[src/rtl/controle_elevador_param_pkg.sv]
// Shared types and constants for the parametrised elevator core.
package controle_elevador_param_pkg;

   // Controller states; PARADO and PORTA_ABERTA both count as "stopped"
   typedef enum logic [1:0] {
      PARADO       = 2'd0,
      SUBINDO      = 2'd1,
      DESCENDO     = 2'd2,
      PORTA_ABERTA = 2'd3
   } estado_t;

   // Last travel direction, used to break ties when calls exist both ways
   localparam logic DIR_SOBE  = 1'b1;
   localparam logic DIR_DESCE = 1'b0;

endpackage

[src/rtl/controle_elevador_param_contador_pessoas.sv]
// Saturating occupant counter. Pulses count only while enabled (door open);
// o_aceito flags a pulse that was honoured so the door timer can restart.
module contador_pessoas
   import controle_elevador_param_pkg::*;
#(
   parameter int CAPACIDADE = 3,
   localparam int LC = $clog2(CAPACIDADE + 1)
) (
   input  logic          i_clock,
   input  logic          i_reset,
   input  logic          i_habilita,
   input  logic          i_entra,
   input  logic          i_sai,
   output logic [LC-1:0] o_quantidade,
   output logic          o_alerta,
   output logic          o_aceito
);

   localparam logic [LC-1:0] MAXIMO = LC'(CAPACIDADE);

   logic [LC-1:0] r_quantidade;
   logic          r_alerta;
   logic          w_cheio;
   logic          w_vazio;
   logic          w_soma;
   logic          w_subtrai;
   logic [LC-1:0] w_proxima;

   // Decide whether the pulse is honoured and what the next count is
   always_comb begin
      w_cheio   = (r_quantidade == MAXIMO);
      w_vazio   = (r_quantidade == '0);
      w_soma    = i_habilita & i_entra & ~i_sai & ~w_cheio;
      w_subtrai = i_habilita & i_sai & ~i_entra & ~w_vazio;
      o_aceito  = w_soma | w_subtrai | (i_habilita & i_entra & i_sai);
      w_proxima = r_quantidade;
      if (w_soma) begin
         w_proxima = r_quantidade + 1'b1;
      end else if (w_subtrai) begin
         w_proxima = r_quantidade - 1'b1;
      end
   end

   // Count register; alarm reflects the post-update count
   always_ff @(posedge i_clock or posedge i_reset) begin
      if (i_reset) begin
         r_quantidade <= '0;
         r_alerta     <= 1'b0;
      end else begin
         r_quantidade <= w_proxima;
         r_alerta     <= (w_proxima == MAXIMO);
      end
   end

   assign o_quantidade = r_quantidade;
   assign o_alerta     = r_alerta;

endmodule

[src/rtl/controle_elevador_param.sv]
// Elevator core: latched per-floor calls, SCAN-style direction choice,
// timed floor travel and a timed door, plus the occupant counter.
module controle_elevador_param
   import controle_elevador_param_pkg::*;
#(
   parameter int N_ANDARES   = 4,
   parameter int CAPACIDADE  = 3,
   parameter int TEMPO_ANDAR = 8,
   parameter int TEMPO_PORTA = 16,
   localparam int LA = $clog2(N_ANDARES),
   localparam int LC = $clog2(CAPACIDADE + 1)
) (
   input  logic                 clock,
   input  logic                 reset,
   input  logic [N_ANDARES-1:0] chamada,
   input  logic                 pessoa_entra,
   input  logic                 pessoa_sai,
   output logic [LA-1:0]        andar_atual,
   output logic                 subindo,
   output logic                 descendo,
   output logic                 parado,
   output logic                 porta_aberta,
   output logic [N_ANDARES-1:0] pedidos_pendentes,
   output logic [LC-1:0]        quantidade_pessoas,
   output logic                 alerta_capacidade
);

   localparam int TEMPO_MAX = (TEMPO_ANDAR > TEMPO_PORTA) ? TEMPO_ANDAR : TEMPO_PORTA;
   localparam int LT        = $clog2(TEMPO_MAX + 1);

   localparam logic [LT-1:0] CARGA_ANDAR = LT'(TEMPO_ANDAR - 1);
   localparam logic [LT-1:0] CARGA_PORTA = LT'(TEMPO_PORTA - 1);
   localparam logic [LA-1:0] ANDAR_TOPO  = LA'(N_ANDARES - 1);

   estado_t              r_estado;
   logic [LA-1:0]        r_andar;
   logic [LT-1:0]        r_timer;
   logic [N_ANDARES-1:0] r_pedidos;
   logic                 r_dir;
   logic                 r_subindo;
   logic                 r_descendo;
   logic                 r_parado;
   logic                 r_porta;

   logic [N_ANDARES-1:0] w_efetivo;
   logic [N_ANDARES-1:0] w_um_aqui;
   logic [N_ANDARES-1:0] w_um_cima;
   logic [N_ANDARES-1:0] w_um_baixo;
   logic [N_ANDARES-1:0] w_mask_acima;
   logic [N_ANDARES-1:0] w_mask_abaixo;
   logic [N_ANDARES-1:0] w_mask_alem_cima;
   logic [N_ANDARES-1:0] w_mask_alem_baixo;

   logic w_aqui;
   logic w_chamada_aqui;
   logic w_acima;
   logic w_abaixo;
   logic w_chega_cima;
   logic w_chega_baixo;
   logic w_alem_cima;
   logic w_alem_baixo;
   logic w_habilita;
   logic w_aceito;

   estado_t              w_prox_estado;
   logic [LA-1:0]        w_prox_andar;
   logic [LT-1:0]        w_prox_timer;
   logic [N_ANDARES-1:0] w_prox_pedidos;
   logic                 w_prox_dir;

   // Floor masks relative to the current floor and its neighbours
   always_comb begin
      w_um_aqui         = '0;
      w_um_cima         = '0;
      w_um_baixo        = '0;
      w_mask_acima      = '0;
      w_mask_abaixo     = '0;
      w_mask_alem_cima  = '0;
      w_mask_alem_baixo = '0;
      for (int unsigned i = 0; i < N_ANDARES; i++) begin
         w_um_aqui[i]         = (i == 32'(r_andar));
         w_um_cima[i]         = (i == 32'(r_andar) + 32'd1);
         w_um_baixo[i]        = (i + 32'd1 == 32'(r_andar));
         w_mask_acima[i]      = (i > 32'(r_andar));
         w_mask_abaixo[i]     = (i < 32'(r_andar));
         w_mask_alem_cima[i]  = (i > 32'(r_andar) + 32'd1);
         w_mask_alem_baixo[i] = (i + 32'd1 < 32'(r_andar));
      end
   end

   // Calls act on the same edge they are sampled
   always_comb begin
      w_efetivo      = r_pedidos | chamada;
      w_aqui         = |(w_efetivo & w_um_aqui);
      w_chamada_aqui = |(chamada & w_um_aqui);
      w_acima        = |(w_efetivo & w_mask_acima);
      w_abaixo       = |(w_efetivo & w_mask_abaixo);
      w_chega_cima   = |(w_efetivo & w_um_cima);
      w_chega_baixo  = |(w_efetivo & w_um_baixo);
      w_alem_cima    = |(w_efetivo & w_mask_alem_cima);
      w_alem_baixo   = |(w_efetivo & w_mask_alem_baixo);
   end

   assign w_habilita = (r_estado == PORTA_ABERTA);

   contador_pessoas #(
      .CAPACIDADE(CAPACIDADE)
   ) u_contador (
      .i_clock      (clock),
      .i_reset      (reset),
      .i_habilita   (w_habilita),
      .i_entra      (pessoa_entra),
      .i_sai        (pessoa_sai),
      .o_quantidade (quantidade_pessoas),
      .o_alerta     (alerta_capacidade),
      .o_aceito     (w_aceito)
   );

   // Next-state decision for the travel/door controller
   always_comb begin
      w_prox_estado  = r_estado;
      w_prox_andar   = r_andar;
      w_prox_timer   = r_timer;
      w_prox_pedidos = w_efetivo;
      w_prox_dir     = r_dir;
      case (r_estado)
         PARADO: begin
            if (w_aqui) begin
               w_prox_estado  = PORTA_ABERTA;
               w_prox_pedidos = w_efetivo & ~w_um_aqui;
               w_prox_timer   = CARGA_PORTA;
            end else if (w_acima && (!w_abaixo || r_dir == DIR_SOBE)) begin
               w_prox_estado = SUBINDO;
               w_prox_timer  = CARGA_ANDAR;
            end else if (w_abaixo) begin
               w_prox_estado = DESCENDO;
               w_prox_timer  = CARGA_ANDAR;
            end
         end
         SUBINDO: begin
            if (r_timer != '0) begin
               w_prox_timer = r_timer - 1'b1;
            end else if (r_andar != ANDAR_TOPO) begin
               w_prox_andar = r_andar + 1'b1;
               w_prox_dir   = DIR_SOBE;
               if (w_chega_cima) begin
                  w_prox_estado  = PORTA_ABERTA;
                  w_prox_pedidos = w_efetivo & ~w_um_cima;
                  w_prox_timer   = CARGA_PORTA;
               end else if (w_alem_cima) begin
                  w_prox_timer = CARGA_ANDAR;
               end else begin
                  w_prox_estado = PARADO;
               end
            end else begin
               w_prox_estado = PARADO;
            end
         end
         DESCENDO: begin
            if (r_timer != '0) begin
               w_prox_timer = r_timer - 1'b1;
            end else if (r_andar != '0) begin
               w_prox_andar = r_andar - 1'b1;
               w_prox_dir   = DIR_DESCE;
               if (w_chega_baixo) begin
                  w_prox_estado  = PORTA_ABERTA;
                  w_prox_pedidos = w_efetivo & ~w_um_baixo;
                  w_prox_timer   = CARGA_PORTA;
               end else if (w_alem_baixo) begin
                  w_prox_timer = CARGA_ANDAR;
               end else begin
                  w_prox_estado = PARADO;
               end
            end else begin
               w_prox_estado = PARADO;
            end
         end
         PORTA_ABERTA: begin
            // A call for this floor is absorbed by keeping the door open
            w_prox_pedidos = w_efetivo & ~w_um_aqui;
            if (w_chamada_aqui || w_aceito) begin
               w_prox_timer = CARGA_PORTA;
            end else if (r_timer == '0) begin
               w_prox_estado = PARADO;
            end else begin
               w_prox_timer = r_timer - 1'b1;
            end
         end
         default: begin
            w_prox_estado = PARADO;
         end
      endcase
   end

   // State, position, requests and registered status flags
   always_ff @(posedge clock or posedge reset) begin
      if (reset) begin
         r_estado   <= PARADO;
         r_andar    <= '0;
         r_timer    <= '0;
         r_pedidos  <= '0;
         r_dir      <= DIR_SOBE;
         r_subindo  <= 1'b0;
         r_descendo <= 1'b0;
         r_parado   <= 1'b1;
         r_porta    <= 1'b0;
      end else begin
         r_estado   <= w_prox_estado;
         r_andar    <= w_prox_andar;
         r_timer    <= w_prox_timer;
         r_pedidos  <= w_prox_pedidos;
         r_dir      <= w_prox_dir;
         r_subindo  <= (w_prox_estado == SUBINDO);
         r_descendo <= (w_prox_estado == DESCENDO);
         r_parado   <= (w_prox_estado == PARADO) || (w_prox_estado == PORTA_ABERTA);
         r_porta    <= (w_prox_estado == PORTA_ABERTA);
      end
   end

   assign andar_atual       = r_andar;
   assign subindo           = r_subindo;
   assign descendo          = r_descendo;
   assign parado            = r_parado;
   assign porta_aberta      = r_porta;
   assign pedidos_pendentes = r_pedidos;

endmodule

[config.mk]
export PLATFORM = ihp-sg13g2
export DESIGN_NAME = controle_elevador_param
export DESIGN_NICKNAME = d
export VERILOG_FILES = /design/src/rtl/controle_elevador_param_pkg.sv /design/src/rtl/controle_elevador_param_contador_pessoas.sv /design/src/rtl/controle_elevador_param.sv
export SDC_FILE = /design/constraint.sdc
export NUM_CORES = 1
export LEC_CHECK = 0
export BUFFER_PORTS_ARGS = -buffer_cell sg13g2_buf_2
export CAP_MARGIN = 5
export CELL_PAD_IN_SITES_DETAIL_PLACEMENT = 1
export CELL_PAD_IN_SITES_GLOBAL_PLACEMENT = 1
export CORE_UTILIZATION = 42
export CTS_BUF_LIST = sg13g2_buf_2
export DETAILED_ROUTE_END_ITERATION = 6
export PLACE_DENSITY_LB_ADDON = 0.05
export SLEW_MARGIN = 15
export SYNTH_ARGS = -nofsm -noshare
export SYNTH_HDL_FRONTEND = slang
export SYNTH_SLANG_ARGS = --single-unit
[constraint.sdc]
create_clock -name clock -period 1.32 [get_ports clock]
set_input_delay 0.396 -clock clock [delete_from_list [all_inputs] [get_ports clock]]
set_output_delay 0.396 -clock clock [all_outputs]
set_load 0.1 [all_outputs]
==> impl_metrics.json, run 1 <==
{
  "outcome": "finished clean",
  "syn_inst": 173,
  "grt_pass1_wl_mm": 9.73,
  "routed_wl_mm": 6.06,
  "fin_tns_setup_ps": 0,
  "rrSetupSlack_ps": 40,
  "gp_congestion": 0.469,
  "slowest_stage": "a221oi_1",
  "wl_metal3_mm": 2.37,
  "yosys.area.top_type": "dfrbpq_1",
  "period_share": 0.980,
  "ys_warn_count": 1,
  "antenna_left": 0,
  "dp_worst_setup_slack_ps": -158,
  "synth_seq_cells": 21,
  "p_int_uw": 1110,
  "firstDrtPassIters": 4,
  "drtIter0Drc": 153,
  "start_util": 0.433,
  "worst_ep_required_time_ps": 1390,
  "cts_num_sinks": 21,
  "tightest_slew_ps": 248,
  "slowest_delay_ps": 260,
  "synth_mux_area_frac": 0.0520,
  "metal2_length_mm": 3.59,
  "placed_area_sq_um": 2930,
  "dieArea_sq_um": 12600,
  "holdPathStages": 2,
  "report.final.hold_viol_count": 0,
  "synth-simple-area-share": 0.239,
  "maxCapViolCount": 0,
  "reg2reg_from": "andar_atual[1]",
  "finalInstanceArea_sq_um": 3100,
  "slew_viol_final": 0,
  "via_count": 1502,
  "cts_made_buffers": 5,
  "hold-worst-slack_ps": 336,
  "reg2regPathDepth": 5,
  "route.detailed.drc": 0,
  "avgSynthCellArea_sq_um": 14.5,
  "seqPwrFrac": 0.597,
  "tapCellCount": 0,
  "critical_path_peak_fanout": 4,
  "hold_class": "flop to flop",
  "post_drt_wl_per_cell_um": 24.8,
  "irDropWorstVdd_mv": 4.13,
  "cts_max_path_buffers": 2,
  "drive_gt1_frac": 0.209,
  "netSwitchingPower_uw": 458,
  "drv_fanout": 0,
  "crit_type": "input pin to flop",
  "setup_viol": 0,
  "power_density_nw_per_um2": 507,
  "syn_nets": 181,
  "path_cells": "buf_2 > buf_1 > nor2_1 > mux2_1 > nand2_1 > a221oi_1 > nand2_1 > nor2_1",
  "fin_ws_ps": 26.0,
  "clk_pin_slew_ps": 70,
  "swShare": 0.292,
  "routed_via_density": 6.16,
  "cp.arrival_ps": 1360,
  "grt-ovfl-total": 0,
  "r2r_end": "parado",
  "syn_area_sq_um": 2510,
  "insertedDiodeCount": 0,
  "fp.dieW_um": 112,
  "synth_comb_area_leader": "simple AND/OR/NAND/NOR gates",
  "die_height_um": 112,
  "fp.coreArea_sq_um": 5810,
  "fin_skew_ps": 9.04,
  "htreeDepth": 2,
  "synth_compound_area_frac": 0.235,
  "power.share.clock": 0.145,
  "leakage_uw": 0.154,
  "cp-start-kind": "input pin",
  "synth-xor-area-share": 0,
  "yosysSeqAreaShare": 0.410,
  "max_freq_mhz": 773,
  "ys.flop_type": "dfrbpq_1",
  "cts_hold_buf": 0,
  "synth.distinct_cells": 26,
  "fin_nets": 251,
  "cts_tree": "built",
  "gr-usage-all-layers": 0.0708,
  "io_pins": 21,
  "utilization": 0.534,
  "slew_headroom": 0.901,
  "min-delay-start": "pedidos_pendentes[3]",
  "clk-insertion-delay-late_ps": 210,
  "hpwl_mm": 4.80,
  "antenna_found_initial": 0,
  "synth_area_leaders": "dfrbpq_1 (41%), a21oi_1 (7.2%), o21ai_1 (6.5%), nor2_1 (5.2%), a21o_1 (5.1%)",
  "area_delta_synth_final_pct": 23.5,
  "hold_path_end": "pedidos_pendentes[3]",
  "worstSetupEndpointType": "flop",
  "rows": 20,
  "synth_top_area_frac": 0.410,
  "grt_pass1_vias": 1502,
  "grt_max_degree": 9,
  "metal4_length_um": 103,
  "combinationalPowerShare": 0.258,
  "io_buffers": 20,
  "cts-root-buf": "buf_2",
  "period_needed_ps": 1290
}
synth_stat cells (2+ instances only):
library cell	number
mux2_1	3
and2_1	7
buf_2	3
buf_8	2
dfrbpq_1	21
nor2b_1	3
mux4_1	2
nand3_1	7
a22oi_1	7
nand2b_1	5
a21o_1	10
nand2_1	14
inv_1	13
a21oi_1	20
a221oi_1	3
or2_1	7
nand4_1	2
o21ai_1	18
nor2_1	18
buf_1	2
metal layers:
metal,GRT usage,part of all wire
Metal2,0.201,0.59
Metal3,0.0962,0.39
Metal4,0,0.017
Metal5,0,0
power groups by stage:
stage	Combinational (uW)	Clock, uW	Sequential [uW]
after floorplan	162	0	1080
after global placement	383	0	949
after detailed placement	399	0	951
after CTS	400	242	935
after global routing	439	272	945
final	405	228	939
logic make-up (layout without fill, tap and decap cells):
| group | Yosys count | count (layout) |
|---|---|---|
| simple gates | 69 | 69 |
| buf+inv | 20 | 91 |
| mux | 5 | 5 |
| compound gates | 58 | 58 |
| flops | 21 | 21 |
worst max-delay path by stage:
stage	start	end	slack [ps]
floorplan	andar_atual[1]	r_timer[3]	5
detailed placement	chamada[0]	r_estado[1]	-160
finish	chamada[2]	parado	30
global route	andar_atual[1]	parado	-40
CTS	andar_atual[0]	r_timer[0]	30
global placement	chamada[2]	r_timer[3]	-130
flip-flops by register name, indices dropped and copies added (netlist names):
signal,cells
andar_atual,2
r_dir,1
porta_aberta,1
subindo,1
u_contador.o_alerta,1
descendo,1
pedidos_pendentes,4
u_contador.o_quantidade,2
r_estado,2
parado,1
r_timer,5
metrics by stage:
step / cells / total power [uW]
finish: 244 / 1570
global route: 244 / 1660
CTS: 234 / 1580
detailed placement: 226 / 1350
global placement: 226 / 1330
floorplan: 173 / 1240
worst max-delay path, delay by kind of cell:
family	cells	cell delay [ps]
AOI/OAI and AO/OA	1	260
muxes	1	120
buffers and inverters	2	140
and+or+nand+nor	4	450
placed cells by master, fill, tap and decap left out, types with 3 or more instances in the layout:
| cell type | count |
|---|---|
| nand2_1 | 14 |
| buf_1 | 40 |
| nand2b_1 | 5 |
| mux2_1 | 3 |
| dfrbpq_1 | 12 |
| inv_1 | 16 |
| a21oi_1 | 20 |
| a221oi_1 | 3 |
| and2_1 | 6 |
| a22oi_1 | 7 |
| a21o_1 | 10 |
| nand3_1 | 7 |
| o21ai_1 | 18 |
| or2_1 | 7 |
| buf_2 | 32 |
| dfrbpq_2 | 9 |
| nor2_1 | 17 |
cell type report:
cell class	count	area (sq um)
clock inverter	3	16.3
clock buffer	5	45.4
fill	441	2710
inverter	13	70.8
multi-input combinational	132	1340
timing repair buffer	70	588
sequential	21	1050
what timing repair did:
action                                  4_1_cts  5_1_grt
setup buffers                                 0       10
resized for setup                             0        9
endpoints found under the hold margin         0        0
endpoints found under the setup margin        0       12
Power figures use the tool's default switching activity.
==> inputs of run 2 (changes only) <==
==> constraint.sdc (replaced) <==
create_clock -name clock -period 1.32 [get_ports clock]
set_input_delay 0.396 -clock clock [delete_from_list [all_inputs] [get_ports clock]]
set_output_delay 0.396 -clock clock [all_outputs]
set_load 0.01 [all_outputs]
==> run 2 against run 1 <==
Highest routed layer unchanged. The run now ends with negative setup slack unresolved. Largest cell class unchanged. Critical path depth decreased by 1. First-iteration DRC count shrank 12%. Non-clock buffer count grew 5.
==> impl_metrics.json, run 2 (synthesis gave the netlist of run 1 again) <==
{
  "combinationalPowerShare": 0.188,
  "layout.cells.most_common_list": "buf_1 (44), buf_2 (32), a21oi_1 (19)",
  "final_common_cell": "buf_1",
  "power.share.clock": 0.165,
  "violations": "negative setup slack",
  "clk_pin_slew_ps": 70,
  "start_util": 0.433,
  "worstSetupEndpointType": "flop",
  "fin_ws_ps": -4.40,
  "tapCellCount": 0,
  "critical_path_peak_fanout": 7,
  "routed_via_density": 6.19,
  "placed_area_sq_um": 2900,
  "cts-root-buf": "buf_2",
  "cts_num_sinks": 21,
  "slew_headroom": 0.916,
  "gp_congestion": 0.480,
  "io_buffers": 20,
  "swShare": 0.233,
  "rrSetupSlack_ps": -4,
  "post_drt_wl_per_cell_um": 25.7,
  "drive_gt1_frac": 0.189,
  "cts_made_buffers": 5,
  "maxCapViolCount": 0,
  "clk-insertion-delay-late_ps": 210,
  "routed_wl_mm": 6.40,
  "grt_max_degree": 9,
  "rows": 20,
  "rsz0062_at_grt": "yes",
  "netSwitchingPower_uw": 336,
  "crit_type": "flop to flop",
  "finalInstanceArea_sq_um": 3140,
  "cts_tree": "built",
  "cts_max_path_buffers": 2,
  "slew_viol_final": 0,
  "period_share": 1.00,
  "report.final.hold_viol_count": 0,
  "utilization": 0.540,
  "cp-start-kind": "flop",
  "grt_pass1_vias": 1513,
  "die_height_um": 112,
  "largest_reg_flops": 5,
  "reg2reg_from": "r_estado[1]",
  "p_int_uw": 1110,
  "fp.coreArea_sq_um": 5810,
  "fp.dieW_um": 112,
  "insertedDiodeCount": 0,
  "irDropWorstVdd_mv": 3.31,
  "grt_pass1_wl_mm": 9.76,
  "outcome": "finished with violations",
  "htreeDepth": 2,
  "drv_fanout": 0,
  "hpwl_mm": 4.97,
  "r2r_end": "descendo",
  "route.detailed.drc": 0,
  "fin_nets": 256,
  "io_pins": 21,
  "firstDrtPassIters": 4,
  "leakage_uw": 0.155,
  "hold_class": "flop to flop",
  "tightest_slew_ps": 211,
  "critical_path.endpoint": "descendo",
  "n_fill_cell": 433,
  "seqPwrFrac": 0.647,
  "setup.worst_path.start": "r_estado[1]",
  "regMostFlops": "r_timer",
  "grt-ovfl-total": 0,
  "via_count": 1541,
  "worst_ep_required_time_ps": 1400,
  "gr-usage-all-layers": 0.0708,
  "drtIter0Drc": 134,
  "fin_skew_ps": 15.1,
  "cp.arrival_ps": 1410,
  "power_density_nw_per_um2": 460,
  "period_needed_ps": 1320,
  "setup_viol": 1,
  "antenna_left": 0,
  "area_delta_synth_final_pct": 24.9,
  "antenna_found_initial": 0,
  "finalPower_uw": 1440,
  "reg2regPathDepth": 7,
  "dieArea_sq_um": 12600,
  "max_freq_mhz": 755
}
-- run 2: changes by cell type in the layout (fill, tap and decap cells not counted), sizes merged --
cell,previous run,this run
buf,75,80
-- run 2: metal layers --
metal,vias up,global-route usage,wire (um)
Metal5,-,0,0
Metal4,0,0,347
Metal3,50,0.0939,2390
Metal2,715,0.204,3660
Metal1,776,-,-
-- run 2: how the worst min path moves through the flow --
stage	to	startpoint	slack, ps	cells past startpoint
6_report	r_dir	r_estado[0]	350	1
5_1_grt	r_dir	r_estado[0]	370	1
4_1_cts	r_timer[2]	r_timer[2]	370	2
3_5_place_dp	pedidos_pendentes[3]	pedidos_pendentes[3]	340	2
3_3_place_gp	r_timer[4]	r_timer[4]	310	2
2_1_floorplan	r_timer[4]	r_timer[4]	280	2
-- run 2: worst max-delay path, stage by stage (launching register included) --
cell      delay (ps)
dfrbpq_1         280
nor2b_1          180
nand3_1          190
nor2_2           120
a221oi_1         100
buf_2            120
o21ai_1           60
and4_1           160
-- run 2: through the flow --
step	setup WS (ps)	cells	setup TNS (ps)	hold WS [ps]
6_report	-4.40	249	-4.40	347
5_1_grt	-140	249	-406	375
4_1_cts	15.9	234	0	367
3_5_place_dp	-168	226	-1210	345
3_3_place_gp	-126	226	-730	308
2_1_floorplan	43.5	173	0	281
-- run 2: layout make-up --
| class | instances | area, sq um | share of cell area |
|---|---|---|---|
| clock buffers | 5 | 45.4 | 0.0145 |
| clock inverters | 3 | 16.3 | 0.00521 |
| inverters | 13 | 70.8 | 0.0226 |
| multi-input cells | 132 | 1340 | 0.426 |
| flip-flops and latches | 21 | 1040 | 0.330 |
| repair buffers | 75 | 631 | 0.201 |
-- run 2: repair_timing --
item,4_1_cts,5_1_grt
hold buffers,0,0
endpoints found under the setup margin,2,12
pin swaps,0,16
setup buffers,0,15
gates cloned,0,0
resized for setup,3,11
-- run 2: power by group through the flow --
stage,registers (uW),clock network (uW),logic [uW]
4_1_cts,932,247,268
2_1_floorplan,952,0,152
5_1_grt,938,275,306
3_3_place_gp,946,0,252
3_5_place_dp,949,0,265
6_report,934,238,272
